File: config.mk
export PLATFORM = ihp-sg13g2
export DESIGN_NAME = seq_restoring_divider_flat
export DESIGN_NICKNAME = d
export VERILOG_FILES = /design/src/rtl/seq_restoring_divider_if.sv /design/src/rtl/seq_restoring_divider.sv /design/src/flat_wrapper.sv
export SDC_FILE = /design/constraint.sdc
export NUM_CORES = 1
export LEC_CHECK = 0
export ABC_CLOCK_PERIOD_IN_PS = 950
export BUFFER_PORTS_ARGS = -buffer_cell sg13g2_buf_2
export CAP_MARGIN = 10
export CORE_AREA = 25 25 118 121
export DETAILED_ROUTE_END_ITERATION = 16
export DIE_AREA = 0 0 143 146
export MAX_ROUTING_LAYER = Metal4
export PLACE_DENSITY = 0.75
export SETUP_SLACK_MARGIN = 0.05
export SLEW_MARGIN = 5
export SYNTH_ARGS = -nofsm -noshare
export SYNTH_HDL_FRONTEND = slang
export SYNTH_SLANG_ARGS = --single-unit
File: constraint.sdc
create_clock -name clk -period 0.95 [get_ports clk]
set_input_delay 0.0475 -clock clk [delete_from_list [all_inputs] [get_ports clk]]
set_output_delay 0.0475 -clock clk [all_outputs]
set_load 0.1 [all_outputs]
File: src/rtl/seq_restoring_divider_if.sv
// Handshake/result bundle for seq_restoring_divider.
//   master: drives start/dividend/divisor, observes busy/done and the results.
//   slave : the divider itself.
//   Signals: start, dividend[DIVIDEND_W], divisor[DIVISOR_W] (requester -> divider);
//            busy, done, quotient[DIVIDEND_W], remainder[DIVISOR_W], div_by_zero
//            (divider -> requester).
interface seq_restoring_divider_if #(
    parameter int unsigned DIVIDEND_W = 8,
    parameter int unsigned DIVISOR_W  = 4
);
    logic                  start;
    logic [DIVIDEND_W-1:0] dividend;
    logic [DIVISOR_W-1:0]  divisor;
    logic                  busy;
    logic                  done;
    logic [DIVIDEND_W-1:0] quotient;
    logic [DIVISOR_W-1:0]  remainder;
    logic                  div_by_zero;

    modport master (
        output start, dividend, divisor,
        input  busy, done, quotient, remainder, div_by_zero
    );

    modport slave (
        input  start, dividend, divisor,
        output busy, done, quotient, remainder, div_by_zero
    );
endinterface

File: src/rtl/seq_restoring_divider.sv
// Unsigned sequential restoring divider, one quotient bit per clock, MSB first.
//   clk   : rising-edge clock
//   rst_n : asynchronous active-low reset, aborts any division in flight
//   bus   : slave side of seq_restoring_divider_if (start/operands in; busy, done pulse,
//           quotient, remainder, div_by_zero out)
// A zero divisor is answered straight from idle with a one-cycle done, quotient all ones.
module seq_restoring_divider #(
    parameter int unsigned DIVIDEND_W = 8,
    parameter int unsigned DIVISOR_W  = 4
) (
    input logic                  clk,
    input logic                  rst_n,
    seq_restoring_divider_if.slave bus
);
    localparam int unsigned CntW = $clog2(DIVIDEND_W);

    typedef enum logic {StIdle, StRun} state_e;

    state_e                state_q, state_d;
    logic [DIVIDEND_W-1:0] dvd_q, dvd_d;
    logic [DIVISOR_W-1:0]  dsr_q, dsr_d;
    logic [DIVISOR_W-1:0]  acc_q, acc_d;
    logic [DIVIDEND_W-1:0] q_q, q_d;
    logic [CntW-1:0]       cnt_q, cnt_d;
    logic [DIVIDEND_W-1:0] quotient_q, quotient_d;
    logic [DIVISOR_W-1:0]  remainder_q, remainder_d;
    logic                  dbz_q, dbz_d;
    logic                  done_q, done_d;

    // One restoring step on the current partial remainder.
    logic [DIVISOR_W:0]    part;
    logic [DIVISOR_W:0]    diff;
    logic                  qbit;
    logic [DIVISOR_W-1:0]  acc_step;
    logic [DIVIDEND_W-1:0] q_step;

    always_comb begin
        part     = {acc_q, dvd_q[DIVIDEND_W-1]};
        diff     = part - {1'b0, dsr_q};
        qbit     = (part >= {1'b0, dsr_q});
        acc_step = qbit ? diff[DIVISOR_W-1:0] : part[DIVISOR_W-1:0];
        q_step   = {q_q[DIVIDEND_W-2:0], qbit};
    end

    always_comb begin
        state_d     = state_q;
        dvd_d       = dvd_q;
        dsr_d       = dsr_q;
        acc_d       = acc_q;
        q_d         = q_q;
        cnt_d       = cnt_q;
        quotient_d  = quotient_q;
        remainder_d = remainder_q;
        dbz_d       = dbz_q;
        done_d      = 1'b0;

        unique case (state_q)
            StIdle: begin
                if (bus.start) begin
                    if (bus.divisor != '0) begin
                        dvd_d   = bus.dividend;
                        dsr_d   = bus.divisor;
                        acc_d   = '0;
                        q_d     = '0;
                        cnt_d   = '0;
                        state_d = StRun;
                    end else begin
                        done_d      = 1'b1;
                        dbz_d       = 1'b1;
                        quotient_d  = '1;
                        remainder_d = '0;
                    end
                end
            end
            StRun: begin
                dvd_d = dvd_q << 1;
                acc_d = acc_step;
                q_d   = q_step;
                cnt_d = cnt_q + 1'b1;
                if (cnt_q == CntW'(DIVIDEND_W - 1)) begin
                    quotient_d  = q_step;
                    remainder_d = acc_step;
                    dbz_d       = 1'b0;
                    done_d      = 1'b1;
                    state_d     = StIdle;
                end
            end
            default: state_d = StIdle;
        endcase
    end

    always_ff @(posedge clk or negedge rst_n) begin
        if (!rst_n) begin
            state_q     <= StIdle;
            dvd_q       <= '0;
            dsr_q       <= '0;
            acc_q       <= '0;
            q_q         <= '0;
            cnt_q       <= '0;
            quotient_q  <= '0;
            remainder_q <= '0;
            dbz_q       <= 1'b0;
            done_q      <= 1'b0;
        end else begin
            state_q     <= state_d;
            dvd_q       <= dvd_d;
            dsr_q       <= dsr_d;
            acc_q       <= acc_d;
            q_q         <= q_d;
            cnt_q       <= cnt_d;
            quotient_q  <= quotient_d;
            remainder_q <= remainder_d;
            dbz_q       <= dbz_d;
            done_q      <= done_d;
        end
    end

    assign bus.busy        = (state_q == StRun);
    assign bus.done        = done_q;
    assign bus.quotient    = quotient_q;
    assign bus.remainder   = remainder_q;
    assign bus.div_by_zero = dbz_q;
endmodule

File: src/flat_wrapper.sv
// flat-port wrapper written by rule: the top's interface ports become plain ports
module seq_restoring_divider_flat 
#(
    parameter int unsigned DIVIDEND_W = 8,
    parameter int unsigned DIVISOR_W  = 4
)
  (clk, rst_n, bus_start, bus_dividend, bus_divisor, bus_busy, bus_done, bus_quotient, bus_remainder, bus_div_by_zero);
  seq_restoring_divider_if #(.DIVIDEND_W(DIVIDEND_W), .DIVISOR_W(DIVISOR_W)) bus_i ();
  input logic clk;
  input logic rst_n;
  input wire logic [$bits(bus_i.start)-1:0] bus_start;
  input wire logic [$bits(bus_i.dividend)-1:0] bus_dividend;
  input wire logic [$bits(bus_i.divisor)-1:0] bus_divisor;
  output wire logic [$bits(bus_i.busy)-1:0] bus_busy;
  output wire logic [$bits(bus_i.done)-1:0] bus_done;
  output wire logic [$bits(bus_i.quotient)-1:0] bus_quotient;
  output wire logic [$bits(bus_i.remainder)-1:0] bus_remainder;
  output wire logic [$bits(bus_i.div_by_zero)-1:0] bus_div_by_zero;
  assign bus_i.start = bus_start;
  assign bus_i.dividend = bus_dividend;
  assign bus_i.divisor = bus_divisor;
  assign bus_busy = bus_i.busy;
  assign bus_done = bus_i.done;
  assign bus_quotient = bus_i.quotient;
  assign bus_remainder = bus_i.remainder;
  assign bus_div_by_zero = bus_i.div_by_zero;
  seq_restoring_divider #(.DIVIDEND_W(DIVIDEND_W), .DIVISOR_W(DIVISOR_W)) u_core (.clk(clk), .rst_n(rst_n), .bus(bus_i));
endmodule
After elaboration in Yosys (flattened, before gate mapping)
Index checks and enable logic that the tools add are counted.
Widths: inputs -> output; s select.
{"block": "totals", "ff_bits": 41, "output_inout_bits": 15, "in_bits": 15}
{"block": "op_classes", "n_reduce_logical": 4, "add_sub_neg": 2, "n_mux": 33, "bitwise": 1, "order_cmp": 1, "eq_ne": 5}
{"op": "$mux 8", "n": 5}
{"op": "$pmux 8 s2", "n": 2}
{"op": "$mux 4", "n": 6}
{"op": "$pmux 4 s2", "n": 2}
{"op": "$mux 7", "n": 2}
{"op": "$pmux 7 s2", "n": 1}
{"op": "$mux 1", "n": 9}
{"op": "$mux 3", "n": 2}
{"op": "$ne 2x2->1 const B", "n": 3}
{"op": "$pmux 1 s2", "n": 3}
{"op": "$pmux 3 s2", "n": 1}
{"op": "$reduce_and 3->1", "n": 2}
{"op": "$ge 5x4->1", "n": 1}
{"op": "$reduce_bool 4->1", "n": 1}
{"op": "$sub 4x4->4", "n": 1}
{"op": "$add 3x1->3 const B", "n": 1}
{"op": "$eq 3x3->1 const B", "n": 1}
{"op": "$ne 2x1->1 const B", "n": 1}
{"op": "$reduce_and 2->1", "n": 1}
{"op": "$not 1->1", "n": 1}

Depth between registers and ports, before layout
Gate-level depths: netlist of run 1.
{"block": "depth", "word_depth": 4, "mapped_depth": 7}

Worst setup path after synthesis of run 1
No wires, ideal clock.
{"block": "synth_path", "path_kind": "register to register", "start": "register u_core.state_q (netlist: u_core.bus.busy)", "end": "register u_core.remainder_q[2] (netlist: u_core.bus.remainder[2])", "n_path_buf": 3, "arrival_time_ps": 1129, "setup_slack_ps": -306, "synth_period_minus_slack_ps": 1256, "required_ps": 823, "path_stages_with_launch": 8, "path_cell_list": "dfrbpq_1 -> buf_8 -> inv_1 -> buf_2 -> a21oi_1 -> buf_4 -> nand2_1 -> o21ai_1"}
{"block": "synth_via", "elab_chain_cells": 3}
{"item": "start: declaration", "line_no": "seq_restoring_divider.sv:19", "rtl": "state_e state_q, state_d;"}
{"item": "start signal: assignment", "line_no": "seq_restoring_divider.sv:94", "rtl": "state_q <= StIdle;"}
{"item": "start signal: assignment", "line_no": "seq_restoring_divider.sv:105", "rtl": "state_q <= state_d;"}
{"item": "$not 1->1 (no source line)"}
{"item": "$ne 2x2->1 (no source line)"}
{"item": "$reduce_and 3->1 (no source line)"}
{"item": "end signal: assignment", "line_no": "seq_restoring_divider.sv:112", "rtl": "remainder_q <= remainder_d;"}
{"item": "end: declaration", "line_no": "seq_restoring_divider.sv:26", "rtl": "logic [DIVISOR_W-1:0] remainder_q, remainder_d;"}
Several ways; a longest one is shown, not always the timed one.
A chain may end at the register's enable or synchronous reset.

Final worst setup path of run 1
{"block": "layout_path", "start": "register u_core.acc_q[1]", "end": "register u_core.remainder_q[1] (netlist: u_core.bus.remainder[1])"}
{"block": "layout_via", "elab_chain_cells": 4}
{"item": "start: declaration", "line_no": "seq_restoring_divider.sv:22", "rtl": "logic [DIVISOR_W-1:0] acc_q, acc_d;"}
{"item": "start signal: assignment", "line_no": "seq_restoring_divider.sv:97", "rtl": "acc_q <= '0;"}
{"item": "start signal: assignment", "line_no": "seq_restoring_divider.sv:108", "rtl": "acc_q <= acc_d;"}
{"item": "$ge 5x4->1", "line_no": "seq_restoring_divider.sv:40", "rtl": "qbit = (part >= {1'b0, dsr_q});"}
{"item": "$mux 4", "line_no": "seq_restoring_divider.sv:41", "rtl": "acc_step = qbit ? diff[DIVISOR_W-1:0] : part[DIVISOR_W-1:0];"}
{"item": "$mux 4", "line_no": "seq_restoring_divider.sv:80", "rtl": "if (cnt_q == CntW'(DIVIDEND_W - 1)) begin"}
{"item": "$pmux 4 s2", "line_no": "seq_restoring_divider.sv:57", "rtl": "unique case (state_q)"}
No other way between the ends. The select of a mux whose other input is x is not followed.

==> results of run 1 <==
==> cells in the mapped netlist (2+ instances only) <==
cell	n	area [sq um]
a21oi_1	12	108.9
or2_1	3	27.22
and2_1	4	36.29
inv_1	14	76.20
nand2b_1	6	54.43
nand2_1	23	166.9
o21ai_1	19	172.4
nor3_1	9	81.65
buf_2	4	36.29
a22oi_1	5	54.24
a21o_1	6	76.20
nor2_1	5	36.29
mux2_1	18	326.6
buf_1	4	29.03
buf_8	3	70.76
nor2b_1	5	45.36
xor2_1	2	29.03
xnor2_1	3	43.55
nand3_1	18	163.3
nor2_2	2	21.77
nand4_1	5	54.43
dfrbpq_1	41	2009
==> per-layer routing <==
metal   global-route usage  wire [um]
Metal3             0.07201       2780
Metal2              0.1307       4073
Metal5                   -          0
Metal4                   0        199
==> layout make-up <==
cell class	instances	area, sq um
Clock buffer	9	130.6
Inverter	14	94.35
Sequential cell	41	2019
Timing Repair Buffer	83	874.5
Clock inverter	7	38.10
Fill cell	474	3866
Multi-Input combinational cell	152	1686
==> worst paths after layout <==
kind	startpoint	end	slack [ns]
setup / recovery	u_core.acc_q[1]	u_core.bus.remainder[1]	-0.009
hold / removal	bus_divisor[1]	u_core.dsr_q[1]	0.02
setup reg to reg	u_core.acc_q[1]	u_core.bus.remainder[1]	-0.009
hold reg to reg	u_core.bus.remainder[2]	u_core.bus.remainder[2]	0.30
max in group asynchronous	rst_n	u_core.q_q[1]	0.56
min in group asynchronous	rst_n	u_core.bus.quotient[5]	0.04
==> logic make-up after synthesis <==
group,Yosys count,share of synthesized area
flip-flops,41,0.5234
XOR/XNOR,5,0.01891
multiplexers,18,0.08511
buffers and inverters,26,0.05910
AO/OA/AOI/OAI,43,0.1111
AND/OR/NAND/NOR,86,0.2024
==> state kept, by name, indices dropped and copies added (netlist names), 3 cells and up <==
register and flops:
u_core.bus.quotient 8, u_core.q_q 7, u_core.cnt_q 3, u_core.dsr_q 4, u_core.acc_q 4, u_core.bus.remainder 4, u_core.dvd_q 8
==> what timing repair did <==
| action | CTS | global route |
|---|---|---|
| setup endpoints to repair | 18 | 21 |
| setup buffers | 6 | 3 |
| gates resized for setup | 12 | 18 |
| pin swaps | 19 | 20 |
==> report_power, final <==
part           total, mW  internal [mW]  switching, mW
Combinational       3.51           1.40           2.11
Clock              0.788          0.370          0.418
Sequential          3.68           3.37          0.309
Total               7.97           5.14           2.83
==> through the flow <==
step	power, mW	instances	area (sq um)	setup slack, ns	util
3_3_place_gp	6.818	281	4462	-0.01453	0.5123
4_1_cts	7.865	303	4748	-0.008179	0.5452
6_report	7.973	306	4843	-0.009438	0.5560
5_1_grt	8.439	306	4843	-0.08021	0.5560
2_1_floorplan	6.018	219	3901	-0.01776	-
3_5_place_dp	6.894	281	4462	-0.04125	0.5123
==> results.sh, run 1 <==
export IMPL_status="finished with violations"
export IMPL_failed_checks="negative setup slack"
export IMPL_drc=0
export IMPL_core_sq_um=8709
export IMPL_fanout_violations=0
export IMPL_final_cell_mix="buf_1 (36), buf_2 (35), dfrbpq_1 (35)"
export IMPL_hold_viol_final=0
export IMPL_synthToLayoutAreaGrowth_pct=26.19
export IMPL_leakagePower_nw=274.0
export IMPL_hold_class="primary input to flip-flop"
export IMPL_worstPathMaxFanout=5
export IMPL_syn_avg_cell_area_sq_um=17.52
export IMPL_clk_latency_ns=0.23
export IMPL_crit_buf_inv=0
export IMPL_power_density_nw_per_um2=1646
export IMPL_chipWidth_um=143
export IMPL_grt_start_max_net_pins=9
export IMPL_cts_tree="done"
export IMPL_gp_congestion=0.6032
export IMPL_grt_usage=0.06792
export IMPL_synthDistinctLibCells=30
export IMPL_taps=0
export IMPL_postCtsHoldBufs=0
export IMPL_syn_cell_area_sq_um=3837
export IMPL_grt_pass1_vias=1901
export IMPL_final_common_cell="buf_1"
export IMPL_fin_setup_tns_ns=-0.02587
export IMPL_crit_cells=5
export IMPL_fmax_ghz=1.042
export IMPL_yosys_warnings=1
export IMPL_htree_levels=3
export IMPL_maxSlewHeadroom=0.9136
export IMPL_grt_pass1_wl_um=11500
export IMPL_first_pass_iters=4
export IMPL_arrival_ns=1.07
export IMPL_path_class="flip-flop to flip-flop"
export IMPL_slowest_stage="or4_1"
export IMPL_synthesis_instances=219
export IMPL_seq_area_frac_synth=0.5234
export IMPL_cts_path_max_buffers=2
export IMPL_dp_hpwl_um=5387
export IMPL_drt_wl_total_um=7053
export IMPL_skew_ns=0.008104
export IMPL_maxCapViolCount=0
export IMPL_path_cells="nand2b_1 > a21oi_2 > nand3_1 > or4_1 > nand4_1"
export IMPL_worstMarginPinSlew_ns=0.2167
export IMPL_postSynthNetCount=234
export IMPL_holdWs_ns=0.02285
export IMPL_synth_seq_cells=41
export IMPL_critPathMaxStageDelay_ns=0.22
export IMPL_ios=30
export IMPL_drt_initial_drc_count=69
export IMPL_routed_via_density=5.729
export IMPL_antenna_found_initial=0
export IMPL_final_nets=316
export IMPL_whs_path_depth=2
export IMPL_cp_start_kind="flip-flop"
export IMPL_cts_sinks=41
export IMPL_grt_overflow_total=0
export IMPL_drive_gt1_frac=0.2843
export IMPL_synthFlopType="dfrbpq_1"
export IMPL_vias=1753
export IMPL_setup_viol_count_final=4
export IMPL_ir_drop_uv=9296
export IMPL_post_route_period_util=1.010
export IMPL_slew_violations=0
export IMPL_antenna_cells=0
export IMPL_setup_slack_ns=-0.009438
export IMPL_critPathTopFamily="simple AND/OR/NAND/NOR gates"
export IMPL_io_buffers=29
export IMPL_start_util=0.4406
export IMPL_die_h_um=146
export IMPL_rsz0062_at_grt="yes"
export IMPL_clockRootBuffer="buf_4"
export IMPL_die_area_sq_um=20880
export IMPL_num_rows=25
export IMPL_critPathRequiredTime_ns=1.06
export IMPL_path_clk_slew_ns=0.05
export IMPL_period_needed_ns=0.9594
export IMPL_avgRoutedWirePerCell_um=23.05
export IMPL_r2r_cells=5
export IMPL_ant_nets=0
export IMPL_cts_buffers_inserted=9
export IMPL_endpoint_kind="flip-flop"
No activity file was read; power rests on OpenSTA's default activity.
==> inputs of run 2 (changes only) <==
--- a/config.mk
+++ b/config.mk
@@ -5,14 +5,15 @@
 export SDC_FILE = /design/constraint.sdc
 export NUM_CORES = 1
 export LEC_CHECK = 0
+export ABC_AREA = 1
 export ABC_CLOCK_PERIOD_IN_PS = 950
 export BUFFER_PORTS_ARGS = -buffer_cell sg13g2_buf_2
 export CAP_MARGIN = 10
-export CORE_AREA = 25 25 118 121
+export CORE_AREA = 25 25 112 115
 export DETAILED_ROUTE_END_ITERATION = 16
-export DIE_AREA = 0 0 143 146
+export DIE_AREA = 0 0 137 140
 export MAX_ROUTING_LAYER = Metal4
-export PLACE_DENSITY = 0.75
+export PLACE_DENSITY = 0.76
 export SETUP_SLACK_MARGIN = 0.05
 export SLEW_MARGIN = 5
 export SYNTH_ARGS = -nofsm -noshare
==> run 2 against run 1 <==
  * Sequential share of layout area grew 3.5 points
  * Count of clock-buffer cells in the layout unchanged
  * Design area down 7.9%
  * The flow still finishes with violations (negative setup slack)
  * Largest power group unchanged
  * Highest routed layer unchanged
==> results.sh, run 2 <==
export IMPL_seq_area_frac_synth=0.5962
export IMPL_cp_common_cell="nor2b_2"
export IMPL_synthDistinctLibCells=24
export IMPL_synth_simple_area_share=0.1912
export IMPL_maxSlewHeadroom=0.9090
export IMPL_power_density_nw_per_um2=1844
export IMPL_dp_hpwl_um=4785
export IMPL_cts_buffers_inserted=9
export IMPL_postSynthNetCount=210
export IMPL_period_needed_ns=1.064
export IMPL_regToRegEndpoint="u_core.acc_q[2]"
export IMPL_gp_congestion=0.5844
export IMPL_slowest_stage="dfrbpq_1"
export IMPL_netlist_top_cells_count="nand2_1 (43), dfrbpq_1 (41), o21ai_1 (29)"
export IMPL_core_sq_um=7512
export IMPL_critPathMaxStageDelay_ns=0.20
export IMPL_setup_slack_ns=-0.1136
export IMPL_arrival_ns=1.17
export IMPL_drt_initial_drc_count=41
export IMPL_synthToLayoutAreaGrowth_pct=32.42
export IMPL_synth_area_leaders="dfrbpq_1 (60%), nand2_1 (9.3%), o21ai_1 (7.8%)"
export IMPL_hold_class="primary input to flip-flop"
export IMPL_syn_cell_area_sq_um=3369
export IMPL_chipWidth_um=137
export IMPL_slew_violations=0
export IMPL_num_rows=23
export IMPL_setup_viol_count_final=10
export IMPL_routed_via_density=5.030
export IMPL_whs_path_depth=3
export IMPL_min_delay_start="bus_dividend[5]"
export IMPL_status="finished with violations"
export IMPL_drt_wl_total_um=6301
export IMPL_die_h_um=140
export IMPL_failed_checks="negative setup slack"
export IMPL_skew_ns=0.005500
export IMPL_final_cell_mix="buf_1 (53), dfrbpq_1 (36), buf_2 (30)"
export IMPL_synth_comb_area_leader="simple AND/OR/NAND/NOR gates"
export IMPL_path_cells="inv_2 > nor2_2 > a21oi_2 > nor2b_2 > nor2b_2 > nor2b_2 > nor2b_2 > buf_1 > nor2_2 > nand2_2 > buf_1 > nand3_1"
export IMPL_antenna_found_initial=0
export IMPL_hold_viol_final=0
export IMPL_synth_largest_area_cell="dfrbpq_1"
export IMPL_drive_gt1_frac=0.3188
export IMPL_multi_input_area_sq_um=1248
export IMPL_path_clk_slew_ns=0.05
export IMPL_critPathTopFamily="simple AND/OR/NAND/NOR gates"
export IMPL_leakagePower_nw=218.4
export IMPL_holdWs_ns=0.02201
export IMPL_ant_nets=0
export IMPL_fill_cells=406
export IMPL_synth_area_mux_share=0.005385
export IMPL_fmax_ghz=0.9402
export IMPL_worstPathMaxFanout=4
export IMPL_register_area_sq_um=2018
export IMPL_taps=0
export IMPL_fin_cells=298
export IMPL_r2r_cells=12
export IMPL_yosys_area_top_type_share=0.5962
export IMPL_yosys_warnings=1
export IMPL_clk_latency_ns=0.23
export IMPL_crit_buf_inv=3
export IMPL_io_buffers=29
export IMPL_yosysMostFrequentCell="nand2_1"
export IMPL_syn_avg_cell_area_sq_um=17.28
export IMPL_synth_seq_cells=41
export IMPL_synth_xor_area_frac=0.01723
export IMPL_grt_overflow_total=0
export IMPL_fanout_violations=0
export IMPL_worstMarginPinSlew_ns=0.2282
export IMPL_critPathRequiredTime_ns=1.06
export IMPL_grt_pass1_wl_um=9712
export IMPL_whs_endpoint="u_core.dvd_q[5]"
export IMPL_final_common_cell="buf_1"
export IMPL_grt_start_max_net_pins=9
export IMPL_endpoint_kind="flip-flop"
export IMPL_dp_cells=270
export IMPL_cts_tree="done"
export IMPL_cts_sinks=41
export IMPL_clockRootBuffer="buf_4"
export IMPL_grt_pass1_vias=1574
export IMPL_avgRoutedWirePerCell_um=21.14
export IMPL_vias=1499
export IMPL_first_pass_iters=4
export IMPL_path_class="flip-flop to flip-flop"
export IMPL_synthesis_instances=195
export IMPL_die_area_sq_um=19180
export IMPL_rsz0062_at_grt="yes"
export IMPL_r2r_start="u_core.acc_q[0]"
export IMPL_ios=30
export IMPL_final_nets=308
export IMPL_drc=0
export IMPL_dp_slack_ns=-0.1046
export IMPL_synth_compound_area_frac=0.1297
export IMPL_start_util=0.4486
export IMPL_ir_drop_uv=18640
export IMPL_htree_levels=3
export IMPL_maxCapViolCount=0
export IMPL_regToRegSetupSlack_ns=-0.11
export IMPL_synthFlopType="dfrbpq_1"
export IMPL_grt_usage=0.06299
export IMPL_post_route_period_util=1.120
export IMPL_cp_start_kind="flip-flop"
export IMPL_antenna_cells=0
export IMPL_cts_path_max_buffers=2
run 2: cells by family after synthesis:
group	count (synthesis)
AOI/OAI and AO/OA	45
xor gates and xnor gates	4
buffers and inverters	27
DFF	41
muxes	1
and+or+nand+nor	77
run 2: worst max path at each step:
stage,from,end,slack (ns),cells after the start
after floorplan,u_core.bus.busy,u_core.bus.quotient[4],-0.06,8
after global placement,bus_divisor[2],u_core.bus.quotient[5],-0.05,7
after detailed placement,u_core.dsr_q[1],u_core.bus.remainder[3],-0.10,11
after CTS,u_core.acc_q[0],u_core.bus.remainder[3],-0.09,12
after global routing,u_core.acc_q[0],u_core.acc_q[1],-0.19,12
final,u_core.acc_q[0],u_core.acc_q[2],-0.11,12
run 2: metal layers:
layer,global-route usage,part of all wire,wire length [um]
Metal2,0.1097,0.55,3437
Metal3,0.07515,0.44,2754
Metal4,0.0002374,0.017,110
Metal5,-,0,0
run 2: power breakdown:
group / internal [mW] / total (mW) / switching, mW
clock network: 0.370 / 0.771 / 0.401
logic: 1.43 / 3.72 / 2.29
registers: 3.45 / 3.73 / 0.283
total: 5.25 / 8.23 / 2.98
run 2: repair_timing:
action | 4_1_cts | 5_1_grt
gates resized for setup | 8 | 18
gates cloned | 0 | 0
pin swaps | 8 | 8
endpoints found under the setup margin | 14 | 19
hold buffers | 1 | 2
setup buffers | 5 | 4
endpoints found under the hold margin | 1 | 2
run 2: final cells by class:
class	count	share of cell area
Sequential cell	41	0.4522
Clock buffer	9	0.02928
Clock inverter	7	0.008540
Timing Repair Buffer	94	0.2005
Multi-Input combinational cell	127	0.2798
Inverter	20	0.02969
run 2: worst min-delay path, stage by stage:
cell and delay (ns):
buf_2 0.05, a22oi_1 0.05, o21ai_1 0.04
run 2: stage by stage:
step | util | cell area [sq um] | setup TNS [ns] | power, mW
5_1_grt | 0.5940 | 4462 | -1.692 | 8.710
4_1_cts | 0.5732 | 4306 | -0.6281 | 7.993
3_5_place_dp | 0.5396 | 4053 | -1.073 | 7.081
6_report | 0.5940 | 4462 | -0.9410 | 8.226
2_1_floorplan | - | 3467 | -0.4985 | 6.170
3_3_place_gp | 0.5396 | 4053 | -0.4939 | 6.991
==> inputs of run 3 (changes only) <==
--- a/config.mk
+++ b/config.mk
@@ -13,7 +13,7 @@
 export DETAILED_ROUTE_END_ITERATION = 16
 export DIE_AREA = 0 0 137 140
 export MAX_ROUTING_LAYER = Metal4
-export PLACE_DENSITY = 0.76
+export PLACE_DENSITY = 0.67
 export SETUP_SLACK_MARGIN = 0.05
 export SLEW_MARGIN = 5
 export SYNTH_ARGS = -nofsm -noshare
==> run 3 against run 2 <==
  * The run still ends with negative setup slack unresolved
  * Power rose by 2.7%
  * Sequential share of layout area fell by 1.1 points
  * Maximum frequency down 0.85%
  * Design area rose by 2.7%
  * Core utilization increased by 1.6 points
  * Largest cell class unchanged
  * Largest power group is now combinational cells
==> results.sh, run 3 (same netlist as run 2, synthesis figures left out) <==
export IMPL_cts_tree="done"
export IMPL_post_route_period_util=1.129
export IMPL_hold_viol_final=0
export IMPL_start_util=0.4486
export IMPL_core_sq_um=7512
export IMPL_path_class="flip-flop to flip-flop"
export IMPL_synthToLayoutAreaGrowth_pct=35.97
export IMPL_num_rows=23
export IMPL_grt_usage=0.06986
export IMPL_fin_cells=309
export IMPL_hold_class="primary input to flip-flop"
export IMPL_first_pass_iters=4
export IMPL_finalPower_mw=8.452
export IMPL_routed_via_density=5.214
export IMPL_period_needed_ns=1.073
export IMPL_maxCapViolCount=0
export IMPL_critPathRequiredTime_ns=1.05
export IMPL_avgRoutedWirePerCell_um=21.43
export IMPL_clk_latency_ns=0.23
export IMPL_drt_wl_total_um=6622
export IMPL_fmax_ghz=0.9322
export IMPL_antenna_found_initial=0
export IMPL_taps=0
export IMPL_wl_metal3_um=3012
export IMPL_drive_gt1_frac=0.3204
export IMPL_worstMarginPinSlew_ns=0.2342
export IMPL_dp_cells=271
export IMPL_dp_hpwl_um=4879
export IMPL_fill_cells=400
export IMPL_fanout_violations=0
export IMPL_drt_initial_drc_count=101
export IMPL_ir_drop_uv=17920
export IMPL_antenna_cells=0
export IMPL_final_common_cell="buf_1"
export IMPL_stdcell_area_sq_um=4581
export IMPL_endpoint_kind="flip-flop"
export IMPL_worstPathMaxFanout=3
export IMPL_gp_congestion=0.5881
export IMPL_postPlaceCellArea_sq_um=4070
export IMPL_skew_ns=0.005224
export IMPL_clockRootBuffer="buf_4"
export IMPL_drc=0
export IMPL_cts_sinks=41
export IMPL_power_density_nw_per_um2=1845
export IMPL_failed_checks="negative setup slack"
export IMPL_cp_start_kind="flip-flop"
export IMPL_htree_levels=3
export IMPL_chipWidth_um=137
export IMPL_final_cell_mix="buf_1 (63), dfrbpq_1 (34), buf_2 (30)"
export IMPL_grt_overflow_total=0
export IMPL_io_buffers=29
export IMPL_die_area_sq_um=19180
export IMPL_wl_metal2_um=3530
export IMPL_arrival_ns=1.17
export IMPL_grt_start_max_net_pins=9
export IMPL_grt_pass1_vias=1755
export IMPL_ant_nets=0
export IMPL_holdWs_ns=0.02054
export IMPL_ios=30
export IMPL_cts_buffers_inserted=9
export IMPL_path_clk_slew_ns=0.05
export IMPL_slew_violations=0
export IMPL_wl_metal4_um=80
export IMPL_grt_pass1_wl_um=10840
export IMPL_leakagePower_nw=213.9
export IMPL_final_nets=319
export IMPL_maxSlewHeadroom=0.9066
export IMPL_setup_slack_ns=-0.1227
export IMPL_rsz0062_at_grt="yes"
export IMPL_setup_viol_count_final=9
export IMPL_status="finished with violations"
export IMPL_vias=1611
export IMPL_cts_path_max_buffers=2
export IMPL_die_h_um=140
export IMPL_fin_util=0.6099
run 3: repair_timing:
item | in CTS | in global routing
pin swaps | 7 | 12
endpoints found under the hold margin | 2 | 0
setup buffers | 16 | 6
hold buffers | 2 | 0
resized for setup | 19 | 14
endpoints found under the setup margin | 14 | 18
run 3: area by class of cell:
class                           instances  area (sq um)  share of cell area
Inverter                               20         136.1             0.02970
Timing Repair Buffer                  105          1002              0.2186
Multi-Input combinational cell        127          1254              0.2737
Clock inverter                          7         38.10            0.008317
Sequential cell                        41          2021              0.4412
Clock buffer                            9         130.6             0.02851
run 3: per-stage QoR:
step | worst slack, ns | TNS, ns
after global placement | -0.1110 | -0.7953
after floorplan | -0.06018 | -0.4985
after detailed placement | -0.1312 | -1.274
final | -0.1227 | -0.8530
after global routing | -0.1917 | -1.642
after CTS | -0.1259 | -0.9630
run 3: per-layer routing:
| layer | vias up | global-route usage | part of all wire |
|---|---|---|---|
| Metal2 | 699 | 0.1261 | 0.53 |
| Metal1 | 896 | - | - |
| Metal4 | 0 | 0.0007123 | 0.012 |
| Metal5 | - | - | 0 |
| Metal3 | 16 | 0.07965 | 0.45 |
run 3: path summary, 6_finish.rpt:
kind,from,to,slack [ns],depth (start not counted)
setup / recovery,u_core.acc_q[0],u_core.acc_q[0],-0.12,11
hold / removal,bus_dividend[7],u_core.dvd_q[7],0.02,3
setup reg to reg,u_core.acc_q[0],u_core.acc_q[0],-0.12,11
hold reg to reg,u_core.bus.remainder[0],u_core.bus.remainder[0],0.30,2
max in group asynchronous,rst_n,u_core.acc_q[2],0.59,2
min in group asynchronous,rst_n,u_core.cnt_q[0],0.05,1
run 3: critical path, cell delays in order, from the launching register on:
cell,delay [ns]
dfrbpq_2,0.21
inv_4,0.04
buf_1,0.08
buf_1,0.08
buf_1,0.08
buf_1,0.07
buf_1,0.06
buf_1,0.06
buf_1,0.06
buf_1,0.06
buf_1,0.06
o21ai_1,0.09
run 3: power breakdown:
group          switching (mW)  internal (mW)
clock                   0.397          0.370
sequential              0.289           3.46
combinational            2.37           1.56
total                    3.06           5.39
